[src/rtl/clkgen_pkg.sv]
// Shared constants for the programmable clock generator.
// half_count() turns a target output frequency into a half-period terminal count.
package clkgen_pkg;

  localparam int SYS_CLK_HZ = 100_000_000;

  function automatic int half_count(input int f_out);
    return SYS_CLK_HZ / (2 * f_out) - 1;
  endfunction

endpackage

[src/rtl/clkgen_prog.sv]
// Programmable 50% duty clock divider with a double-buffered divisor.
// A new divisor only takes effect at a rising output edge so no phase is ever cut short.
module clkgen_prog
  import clkgen_pkg::*;
#(
  parameter int CNT_W        = 8,
  parameter int DEFAULT_HALF = half_count(200_000)
) (
  input  logic             clk_100MHz,
  input  logic             reset,
  input  logic             enable,
  input  logic [CNT_W-1:0] div_half,
  input  logic             div_load,
  output logic             clk_out,
  output logic             rise_tick,
  output logic             fall_tick,
  output logic             div_ack,
  output logic             pend_valid
);

  localparam logic [CNT_W-1:0] DEF_HALF = CNT_W'(DEFAULT_HALF);

  logic [CNT_W-1:0] cnt;
  logic [CNT_W-1:0] half_act;
  logic [CNT_W-1:0] pending;
  logic             toggle;
  logic             apply;

  // Divisor handshake: div_load is a fire-and-forget strobe (no backpressure);
  // pend_valid marks an unapplied value, and div_ack pulses once when it becomes active.
  assign toggle = enable && (cnt == half_act);
  assign apply  = toggle && !clk_out && pend_valid;

  always_ff @(posedge clk_100MHz) begin
    if (reset) begin
      cnt        <= '0;
      clk_out    <= 1'b1;
      half_act   <= DEF_HALF;
      pending    <= DEF_HALF;
      pend_valid <= 1'b0;
      rise_tick  <= 1'b0;
      fall_tick  <= 1'b0;
      div_ack    <= 1'b0;
    end else begin
      if (toggle) begin
        cnt <= '0;
      end else if (enable) begin
        cnt <= cnt + CNT_W'(1);
      end
      clk_out   <= clk_out ^ toggle;
      rise_tick <= toggle && !clk_out;
      fall_tick <= toggle && clk_out;
      div_ack   <= apply;
      if (apply) begin
        half_act <= pending;
      end
      // A load coinciding with an apply wins: the old value moves to half_act,
      // the new one stays pending.
      if (div_load) begin
        pending    <= div_half;
        pend_valid <= 1'b1;
      end else if (apply) begin
        pend_valid <= 1'b0;
      end
    end
  end

endmodule

[config.mk]
export PLATFORM = ihp-sg13g2
export DESIGN_NAME = clkgen_prog
export DESIGN_NICKNAME = d
export VERILOG_FILES = /design/src/rtl/clkgen_pkg.sv /design/src/rtl/clkgen_prog.sv
export SDC_FILE = /design/constraint.sdc
export NUM_CORES = 1
export LEC_CHECK = 0
export BUFFER_PORTS_ARGS = -buffer_cell sg13g2_buf_4
export CORE_AREA = 20 20 107 110
export CTS_CLUSTER_DIAMETER = 120
export DETAILED_ROUTE_END_ITERATION = 10
export DIE_AREA = 0 0 127 130
export PLACE_DENSITY = 0.63
export SYNTH_ARGS = -nofsm -noshare
export SYNTH_HDL_FRONTEND = slang
export SYNTH_SLANG_ARGS = --single-unit
export TNS_END_PERCENT = 50
[constraint.sdc]
create_clock -name clk_100MHz -period 1.2 [get_ports clk_100MHz]
set_input_delay 0.24 -clock clk_100MHz [delete_from_list [all_inputs] [get_ports clk_100MHz]]
set_output_delay 0.24 -clock clk_100MHz [all_outputs]
set_load 0.05 [all_outputs]
==> Flow_metrics.wiki, run 1 <==
{| class="wikitable"
! Metric !! Value
|-
| Cells resized by post-CTS repair || 0
|-
| Pwr/cell area || 601.1 mW/mm²
|-
| Post-synthesis xor/xnor area fraction || 9.143%
|-
| Global-route wire length before repair || 6177 µm
|-
| Max-fanout violation count || 0
|-
| Final non-filler cell area || 0.003166 mm²
|-
| Clock Tree Buf Depth || 2
|-
| IO Port Bufs || 16
|-
| Buf+Inv Stages, Crit Path || 1
|-
| Grt ovf || 0
|-
| Type of destination of the critical path || register
|-
| Critical-path cell with the highest stage delay || sg13g2_dfrbpq_1
|-
| Layout overhead on the synthesized area || 24.64%
|-
| Number of buffers created by CTS || 9
|-
| Gpl congestion || 0.4739
|-
| Final worst-path cycle share || 90.59%
|-
| Tmin final || 1.087 ns
|-
| Ports placed on the boundary || 17
|-
| Cell count after placement || 182
|-
| Net count reported at finish || 207
|-
| Total of endpoints with negative setup slack in the final report || 0
|-
| Share of synthesized area occupied by flip-flops and latches || 55.93%
|-
| Final routed DRC violation total || 0
|-
| Pleak || 283.8 nW
|-
| X dimension of the die || 127 µm
|-
| Warnings from Yosys || 1
|-
| Total routing resource utilization after global routing || 3.573%
|-
| Worst path setup slack after routing || 0.1129 ns
|-
| Worst-path cell chain || xnor2_1 > nand4_1 > nor3_2 > buf_4 > mux2_1
|-
| Vias per inst || 4.862
|-
| Max H-tree Level || 3
|-
| Overall die area || 0.01651 mm²
|-
| Core Footprint || 0.007512 mm²
|-
| Worst hold margin || 0.1981 ns
|-
| Library cell used as clock root buffer || sg13g2_buf_4
|-
| Headroom to the max-slew limit || 92.78%
|-
| Min-delay src || div_half[2]
|-
| Unrepaired setup endpoints after global routing || false
|-
| CTS sink count || 29
|-
| Setup Slack @ Placement || 0.03268 ns
|-
| Non-filler instance count after layout || 196
|-
| Final setup skew || 0.003610 ns
|-
| Number of DRC markers after the initial detailed-route iteration || 32
|-
| Category of the worst setup path launch point || register
|-
| Peak supply drop || 4.299 mV
|-
| Register bit count reported by yosys || 29
|-
| Total placed instance area || 0.003003 mm²
|-
| Routed Metal2 length || 2004 µm
|-
| Fill cell total of the finished layout || 473
|-
| Number of global-route vias before repair || 1,039
|-
| Clock-pin slew on the worst setup and hold paths || 0.04 ns
|-
| Initial Util || 33.82%
|-
| Result of the run || complete, no violations
|-
| Clock latency of the later-clocked register in the worst-skew pair || 0.22 ns
|-
| Achievable clock frequency || 0.9199 GHz
|-
| Taps Inserted || 0
|-
| Final Slew Violations || 0
|-
| Compound-gate portion of the synthesized area || 1.429%
|-
| Hold crit path type || in -> reg
|-
| Wire length per cell || 18.43 µm
|-
| Antenna-violating nets left || 0
|-
| Initial antenna violation count || 0
|-
| Worst Path Required || 1.30 ns
|-
| Crit path kind || reg -> reg
|-
| Crit path DAT || 1.19 ns
|-
| Synthesized area per cell || 18.82 µm²
|-
| Vert. Die Dim || 130 µm
|-
| Share of cells above drive strength 1 || 14.80%
|-
| Row Count || 23
|-
| Number of search-and-repair iterations in the first detailed-routing pass || 4
|-
| Total count of hold-check failures in the final report || 0
|-
| Routed wire length on Metal3 || 1570 µm
|-
| HPWL after detailed placement || 2727 µm
|-
| Antenna diode count || 0
|-
| Clock tree from TritonCTS || built
|-
| Cts hold-fix bufs || 0
|-
| Setup total negative slack || 0 ns
|-
| Max-Cap Viols || 0
|-
| Dominant delay contributor by cell family on the critical path || simple AND/OR/NAND/NOR gates
|-
| Routed vias || 953
|-
| Beginning of the critical path || cnt[4]$_SDFFE_PP0P_
|-
| Share of synthesized cell area in and, or, nand and nor gates || 24.29%
|-
| Portion of netlist area occupied by mux cells || 6.429%
|-
| Post-synthesis cell area || 0.002540 mm²
|-
| Wire length after detailed routing || 3612 µm
|-
| Tightest Pin Transition || 0.1811 ns
|-
| Startpoint of the lowest-slack register-to-register path || cnt[4]$_SDFFE_PP0P_
|-
| Cell count after synthesis || 135
|-
| Metal4 wire length || 37 µm
|-
| Max Fanout on Critical Path || 8
|-
| Largest family of logic cells by synthesized area || simple AND/OR/NAND/NOR gates
|-
| Maximum single-stage delay on the critical path || 0.22 ns
|-
| Distinct cells, synth || 22
|-
| Maximum number of pins on one net before global-route repair || 9
|}
[routing by layer]
layer / GRT usage (%) / up-vias / part of all wire, %
Metal1: - / 562 / -
Metal2: 9.349 / 385 / 55
Metal3: 5.374 / 6 / 43
Metal4: 0 / 0 / 1.0
Metal5: 0 / - / 0
[tightest hold or removal path, cell delays in order]
cell            delay (ns)
sg13g2_buf_4          0.06
sg13g2_nand2_1        0.03
sg13g2_a21oi_1        0.05
[logic make-up after synthesis]
kind of cell	Yosys count
buffers and inverters	9
AOI/OAI and AO/OA	4
xor gates and xnor gates	16
DFF	29
and+or+nand+nor	67
muxes	9
other	1
[cell type report]
cell class              count  area [µm²]  area share, %
inverters                   2       10.89         0.3438
clock buffers               9       130.6          4.126
repair buffers             28       328.4          10.37
tie cells                  29       210.5          6.648
clock inverters             3       16.33         0.5158
multi-input cells          96        1049          33.12
flip-flops and latches     29        1421          44.87
[power by group]
part,internal [mW],switching [mW]
sequential,1.29,0.0110
combinational,0.0453,0.0455
clock,0.281,0.234
total,1.61,0.291
[sequential cells by signal, summed over array words and instances (netlist names)]
signal	count
pend_valid	1
half_act	8
pending	8
cnt	8
div_ack	1
clk_out	1
fall_tick	1
rise_tick	1
[cells in the final DEF (no fill, tap or decap)]
master,count
sg13g2_dfrbpq_1,29
sg13g2_tiehi,29
sg13g2_buf_4,26
sg13g2_nand2_1,13
sg13g2_or2_1,12
sg13g2_nand3_1,11
sg13g2_xnor2_1,10
sg13g2_buf_1,10
sg13g2_mux2_1,9
sg13g2_nand2b_1,8
sg13g2_nor3_1,8
sg13g2_xor2_1,6
sg13g2_inv_1,5
sg13g2_nor2b_1,5
sg13g2_a21oi_1,3
sg13g2_and3_1,3
sg13g2_nand4_1,2
sg13g2_nor3_2,2
sg13g2_and4_1,1
sg13g2_and2_1,1
sg13g2_nor2_1,1
sg13g2_o21ai_1,1
sg13g2_buf_2,1
[final timing paths]
| check | to | slack [ns] | depth (start not counted) |
|---|---|---|---|
| worst max-delay path | half_act[1]$_SDFFE_PP0P_ | 0.11 | 5 |
| worst min-delay path | pending[2]$_SDFFE_PP0P_ | 0.20 | 3 |
| worst max register to register | half_act[1]$_SDFFE_PP0P_ | 0.11 | 5 |
| worst min register to register | pending[2]$_SDFFE_PP0P_ | 0.30 | 2 |
[repair_timing]
item	in CTS	in global routing
hold endpoints to repair	0	0
setup buffers	0	2
setup endpoints to repair	0	8
[synth_stat cells (all sizes together)]
| cell type | number | share of area, % |
|---|---|---|
| buf | 7 | 2.1 |
| tiehi | 1 | 0.29 |
| nor2b | 5 | 1.8 |
| a21oi | 3 | 1.1 |
| mux2 | 9 | 6.4 |
| nand2 | 13 | 3.7 |
| and3 | 3 | 1.5 |
| nor2 | 1 | 0.29 |
| or2 | 12 | 4.3 |
| inv | 2 | 0.43 |
| and4 | 1 | 0.57 |
| nand4 | 2 | 0.86 |
| nand2b | 8 | 2.9 |
| xnor2 | 10 | 5.7 |
| nand3 | 11 | 3.9 |
| o21ai | 1 | 0.36 |
| dfrbpq | 29 | 56 |
| nor3 | 10 | 4.1 |
| and2 | 1 | 0.36 |
| xor2 | 6 | 3.4 |
[through the flow]
stage | util, % | power [mW]
after floorplan | - | 1.363
after global placement | 39.98 | 1.399
after detailed placement | 39.98 | 1.401
after CTS | 41.93 | 1.928
after global routing | 42.15 | 1.985
final | 42.15 | 1.903
Note: power is estimated with default switching activity, not from simulation.
==> run 2: changes to the inputs <==
ABC_CLOCK_PERIOD_IN_PS = 1200   (was default)
CTS_BUF_LIST = sg13g2_buf_8 sg13g2_buf_16   (was default)
==> run 2 against run 1 <==
Utilization grew 1.1 points; flip-flop and latch count is the same; non-clock buffer count is the same; worst setup slack lost 0.0054 ns; power grew 17%; wire length is essentially flat; register-to-register slack is essentially flat; sequential power is essentially flat; sequential share of layout area shrank 1.1 points; largest power group unchanged; critical path depth is the same.
==> Flow_metrics.wiki, run 2 (synthesized netlist as in run 1, its figures left out) <==
{| class="wikitable"
! Metric !! Value
|-
| Number of global-route vias before repair || 1,041
|-
| Peak supply drop || 7.676 mV
|-
| Tmin final || 1.092 ns
|-
| Clock tree from TritonCTS || built
|-
| Pwr/cell area || 686.4 mW/mm²
|-
| Vert. Die Dim || 130 µm
|-
| Crit path kind || reg -> reg
|-
| Metal4 wire length || 13 µm
|-
| Wire length per cell || 18.42 µm
|-
| Initial antenna violation count || 0
|-
| Number of search-and-repair iterations in the first detailed-routing pass || 3
|-
| Largest registers || cnt: 8 flops, half_act: 8 flops, pending: 8 flops
|-
| Gpl congestion || 0.4739
|-
| Clk pwr share || 37.6%
|-
| Setup Slack @ Placement || 0.03268 ns
|-
| Crit path DAT || 1.14 ns
|-
| Net count reported at finish || 207
|-
| Ports placed on the boundary || 17
|-
| Cells resized by post-CTS repair || 0
|-
| Result of the run || complete, no violations
|-
| Sw Pwr || 0.3386 mW
|-
| Internal power of the cells || 1.890 mW
|-
| Initial Util || 33.82%
|-
| X dimension of the die || 127 µm
|-
| Wire length after detailed routing || 3610 µm
|-
| Power share of the combinational group || 4.1%
|-
| Core Util, Final || 43.24%
|-
| Setup Buffers After CTS || 0
|-
| Taps Inserted || 0
|-
| Fill cell total of the finished layout || 468
|-
| Routed Metal2 length || 2096 µm
|-
| Share of cells above drive strength 1 || 14.80%
|-
| Hold crit path type || in -> reg
|-
| Maximum number of pins on one net before global-route repair || 9
|-
| Library cell used as clock root buffer || sg13g2_buf_8
|-
| Startpoint of the lowest-slack register-to-register path || cnt[0]$_SDFFE_PP0P_
|-
| Final routed DRC violation total || 0
|-
| Pleak || 282.3 nW
|-
| Worst Path Required || 1.25 ns
|-
| Number of buffers created by CTS || 9
|-
| Global-route wire length before repair || 6156 µm
|-
| Type of destination of the critical path || register
|-
| Core Footprint || 0.007512 mm²
|-
| Antenna diode count || 0
|-
| Clock-pin slew on the worst setup and hold paths || 0.02 ns
|-
| HPWL after detailed placement || 2727 µm
|-
| Max H-tree Level || 3
|-
| Row Count || 23
|-
| Category of the worst setup path launch point || register
|-
| Tightest Pin Transition || 0.1851 ns
|-
| Routed vias || 955
|-
| Total of endpoints with negative setup slack in the final report || 0
|-
| Max-Cap Viols || 0
|-
| Final setup skew || 0.002441 ns
|-
| Min-delay src || div_half[2]
|-
| Sequential share of power || 58.3%
|-
| Most used cells in the layout excluding fill and tap cells || sg13g2_dfrbpq_1 (29), sg13g2_tiehi (29), sg13g2_buf_4 (17)
|-
| IO Port Bufs || 16
|-
| Cts hold-fix bufs || 0
|-
| Worst path setup slack after routing || 0.1075 ns
|-
| Number of DRC markers after the initial detailed-route iteration || 24
|-
| CTS sink count || 29
|-
| Max Fanout on Critical Path || 8
|-
| Headroom to the max-slew limit || 92.62%
|-
| Combined area of the multi-input logic cells || 0.001049 mm²
|-
| Total count of hold-check failures in the final report || 0
|-
| Switching part of the total power || 15.19%
|-
| Total routing resource utilization after global routing || 3.530%
|-
| Overall die area || 0.01651 mm²
|-
| Vias per inst || 4.872
|-
| Grt ovf || 0
|-
| Beginning of the critical path || cnt[0]$_SDFFE_PP0P_
|-
| Routed wire length on Metal3 || 1500 µm
|-
| Unrepaired setup endpoints after global routing || false
|-
| Clock Tree Buf Depth || 2
|-
| Final worst-path cycle share || 91.04%
|-
| Setup total negative slack || 0 ns
|-
| Final Slew Violations || 0
|-
| Clock latency of the later-clocked register in the worst-skew pair || 0.17 ns
|-
| Max-fanout violation count || 0
|-
| Achievable clock frequency || 0.9153 GHz
|-
| Antenna-violating nets left || 0
|-
| Layout overhead on the synthesized area || 27.86%
|-
| Combined flip-flop and latch cell area || 0.001421 mm²
|}
## run 2: cell types whose count changed in the layout (fill, tap and decap cells not counted)
cell / change
sg13g2_buf_8: +9
sg13g2_buf_4: -9
## run 2: layout make-up
| type | instances | area share (%) |
|---|---|---|
| inverter | 2 | 0.3352 |
| timing repair buffer | 28 | 10.11 |
| tie | 29 | 6.480 |
| clock inverter | 3 | 0.5028 |
| clock buffer | 9 | 6.536 |
| sequential | 29 | 43.74 |
| multi-input combinational | 96 | 32.29 |
## run 2: worst max-delay path, cell delays in order, from the launching register on
cell             delay (ns)
sg13g2_dfrbpq_1        0.23
sg13g2_xnor2_1         0.11
sg13g2_nand4_1         0.19
sg13g2_nor3_2          0.13
sg13g2_buf_4           0.15
sg13g2_mux2_1          0.17
## run 2: metrics by stage
stage	area [µm²]	hold WS, ns	std cells	power [mW]
2_1_floorplan	2743	0.2812	163	1.363
3_3_place_gp	3003	0.2902	182	1.399
3_5_place_dp	3003	0.2946	182	1.401
4_1_cts	3231	0.2416	194	2.252
5_1_grt	3248	0.2507	196	2.306
6_report	3248	0.2498	196	2.229
## run 2: path summary, 6_finish.rpt
check,end,slack [ns],cells past startpoint
setup / recovery,half_act[1]$_SDFFE_PP0P_,0.11,5
hold / removal,pending[2]$_SDFFE_PP0P_,0.25,3
setup reg to reg,half_act[1]$_SDFFE_PP0P_,0.11,5
hold reg to reg,pending[2]$_SDFFE_PP0P_,0.30,2
## run 2: layer usage
layer / track usage, % / up-vias / part of all wire [%]
Metal4: 0 / 0 / 0.36
Metal3: 5.374 / 4 / 42
Metal5: 0 / - / 0
Metal2: 9.154 / 388 / 58
Metal1: - / 563 / -
## run 2: power by group through the flow
stage          Combinational, mW  Clock (mW)  Sequential, mW
2_1_floorplan             0.0530           0            1.31
5_1_grt                    0.104       0.901            1.30
3_5_place_dp              0.0907           0            1.31
6_report                  0.0909       0.838            1.30
3_3_place_gp              0.0896           0            1.31
4_1_cts                   0.0909       0.861            1.30
==> run 3: changes to the inputs <==
CORE_AREA = 20 20 98 120   (was 20 20 107 110)
DIE_AREA = 0 0 118 140   (was 0 0 127 130)
==> run 3 against run 2 <==
Combinational power about the same; critical path depth unchanged; wire length up 6.4%; clock power down 0.7%; final cell count down 0.51%; clock skew down 0.0011 ns; critical path type unchanged.
==> Flow_metrics.wiki, run 3 (synthesized netlist as in run 1, its figures left out) <==
{| class="wikitable"
! Metric !! Value
|-
| Pwr/cell area || 686.8 mW/mm²
|-
| Wire length per cell || 19.69 µm
|-
| Internal power of the cells || 1.890 mW
|-
| Achievable clock frequency || 0.8983 GHz
|-
| Net count reported at finish || 206
|-
| Pleak || 271.4 nW
|-
| Power share of the combinational group || 4.1%
|-
| Sw Pwr || 0.3342 mW
|-
| Sequential share of power || 58.5%
|-
| Share of cells above drive strength 1 || 14.36%
|-
| Maximum number of pins on one net before global-route repair || 9
|-
| Cells resized by post-CTS repair || 0
|-
| Headroom to the max-slew limit || 92.33%
|-
| Ports placed on the boundary || 17
|-
| Max-fanout violation count || 0
|-
| Clock-pin slew on the worst setup and hold paths || 0.02 ns
|-
| Final routed DRC violation total || 0
|-
| Type of destination of the critical path || register
|-
| CTS sink count || 29
|-
| Worst Path Required || 1.25 ns
|-
| Largest registers || cnt: 8 flops, half_act: 8 flops, pending: 8 flops
|-
| Register-to-register setup slack || 0.09 ns
|-
| Number of DRC markers after the initial detailed-route iteration || 47
|-
| Layout overhead on the synthesized area || 27.50%
|-
| Max H-tree Level || 3
|-
| Number of global-route vias before repair || 1,063
|-
| Setup total negative slack || 0 ns
|-
| Grt ovf || 0
|-
| RR Endpoint || half_act[2]$_SDFFE_PP0P_
|-
| Result of the run || complete, no violations
|-
| Number of buffers created by CTS || 9
|-
| X dimension of the die || 118 µm
|-
| Category of the worst setup path launch point || register
|-
| Initial Util || 34.57%
|-
| Antenna-violating nets left || 0
|-
| Final worst-path cycle share || 92.76%
|-
| Total routing resource utilization after global routing || 3.603%
|-
| Metal4 Track Usage GR || 0.1442%
|-
| Tightest Pin Transition || 0.1923 ns
|-
| Most used cells in the layout excluding fill and tap cells || sg13g2_dfrbpq_1 (29), sg13g2_tiehi (29), sg13g2_buf_4 (17)
|-
| Vias per inst || 5.123
|-
| Hold crit path type || in -> reg
|-
| Setup Buffers After CTS || 0
|-
| Row Count || 25
|-
| Min-delay src || div_half[1]
|-
| Initial antenna violation count || 0
|-
| Library cell used as clock root buffer || sg13g2_buf_8
|-
| Unrepaired setup endpoints after global routing || false
|-
| Maximum single-stage delay on the critical path || 0.22 ns
|-
| Beginning of the critical path || cnt[4]$_SDFFE_PP0P_
|-
| HPWL after detailed placement || 2989 µm
|-
| Taps Inserted || 0
|-
| Worst setup path end || half_act[2]$_SDFFE_PP0P_
|-
| GR Layer Usage Metal2 || 9.663%
|-
| Cts hold-fix bufs || 0
|-
| Final Slew Violations || 0
|-
| Clock Tree Buf Depth || 2
|-
| Global-route wire length before repair || 6242 µm
|-
| Critical-path cell with the highest stage delay || sg13g2_dfrbpq_1
|-
| Antenna diode count || 0
|-
| Clock latency of the later-clocked register in the worst-skew pair || 0.17 ns
|-
| Clock tree from TritonCTS || built
|-
| Max Fanout on Critical Path || 8
|-
| Startpoint of the lowest-slack register-to-register path || cnt[4]$_SDFFE_PP0P_
|-
| Switching part of the total power || 15.02%
|-
| Worst hold margin || 0.2496 ns
|-
| Max-Cap Viols || 0
|-
| Crit path DAT || 1.16 ns
|-
| Worst R2R Path Depth || 5
|-
| Cell count after placement || 183
|-
| Clk pwr share || 37.4%
|-
| Most utilized layer in the global route result || Metal2
|-
| Routing usage on Metal3 || 5.205%
|-
| Final setup skew || 0.001354 ns
|-
| Total power || 2.224 mW
|-
| Gpl congestion || 0.4929
|-
| Number of search-and-repair iterations in the first detailed-routing pass || 4
|-
| Wire length after detailed routing || 3840 µm
|-
| Non-filler instance count after layout || 195
|-
| Total of endpoints with negative setup slack in the final report || 0
|-
| Vert. Die Dim || 140 µm
|-
| IO Port Bufs || 16
|-
| Peak supply drop || 5.996 mV
|-
| Overall die area || 0.01652 mm²
|-
| Tmin final || 1.113 ns
|-
| Worst-path cell chain || xnor2_1 > nand4_1 > nor3_2 > buf_4 > mux2_1
|-
| Crit path kind || reg -> reg
|-
| Core Footprint || 0.007348 mm²
|-
| Routed vias || 999
|-
| Total count of hold-check failures in the final report || 0
|}
[run 3: changes by cell type in the layout (fill, tap and decap cells not counted), sizes merged]
cell	change
buf	-1
[run 3: metrics by stage]
step	util, %	worst slack, ns	area (µm²)
3_3_place_gp	40.96	0.1110	3010
3_5_place_dp	40.96	0.08475	3010
4_1_cts	44.07	0.07431	3239
6_report	44.07	0.08682	3239
2_1_floorplan	-	0.03530	2743
5_1_grt	44.07	0.01254	3239
[run 3: layer usage]
layer	wire length, µm	share of wire (%)
Metal2	2140	56
Metal3	1597	42
Metal4	102	2.7
Metal5	0	0
[run 3: worst min path at each step]
stage,slack (ns),end,cells past startpoint
after detailed placement,0.30,pending[1]$_SDFFE_PP0P_,2
after floorplan,0.28,pending[1]$_SDFFE_PP0P_,2
after global routing,0.25,pending[1]$_SDFFE_PP0P_,3
final,0.25,pending[1]$_SDFFE_PP0P_,3
after CTS,0.24,pending[1]$_SDFFE_PP0P_,3
after global placement,0.29,pending[2]$_SDFFE_PP0P_,2
[run 3: area by class of cell]
class	count	area, µm²
tie	29	210.5
clock buffer	9	212.3
sequential	29	1421
clock inverter	3	16.33
inverter	2	10.89
fill	456	4110
multi-input combinational	96	1049
timing repair buffer	27	319.3
[run 3: power by group through the flow]
stage	logic, mW	registers [mW]	clock network [mW]
floorplan	0.0530	1.31	0
CTS	0.0902	1.30	0.856
global route	0.103	1.30	0.894
finish	0.0906	1.30	0.832
detailed placement	0.0898	1.31	0
global placement	0.0874	1.31	0
[run 3: worst max-delay path: cells and delay by family (launching register included)]
kind / cells / cell delay, ns
xor+xnor: 1 / 0.11
simple gates: 2 / 0.35
mux: 1 / 0.17
buf+inv: 1 / 0.15
flops: 1 / 0.22
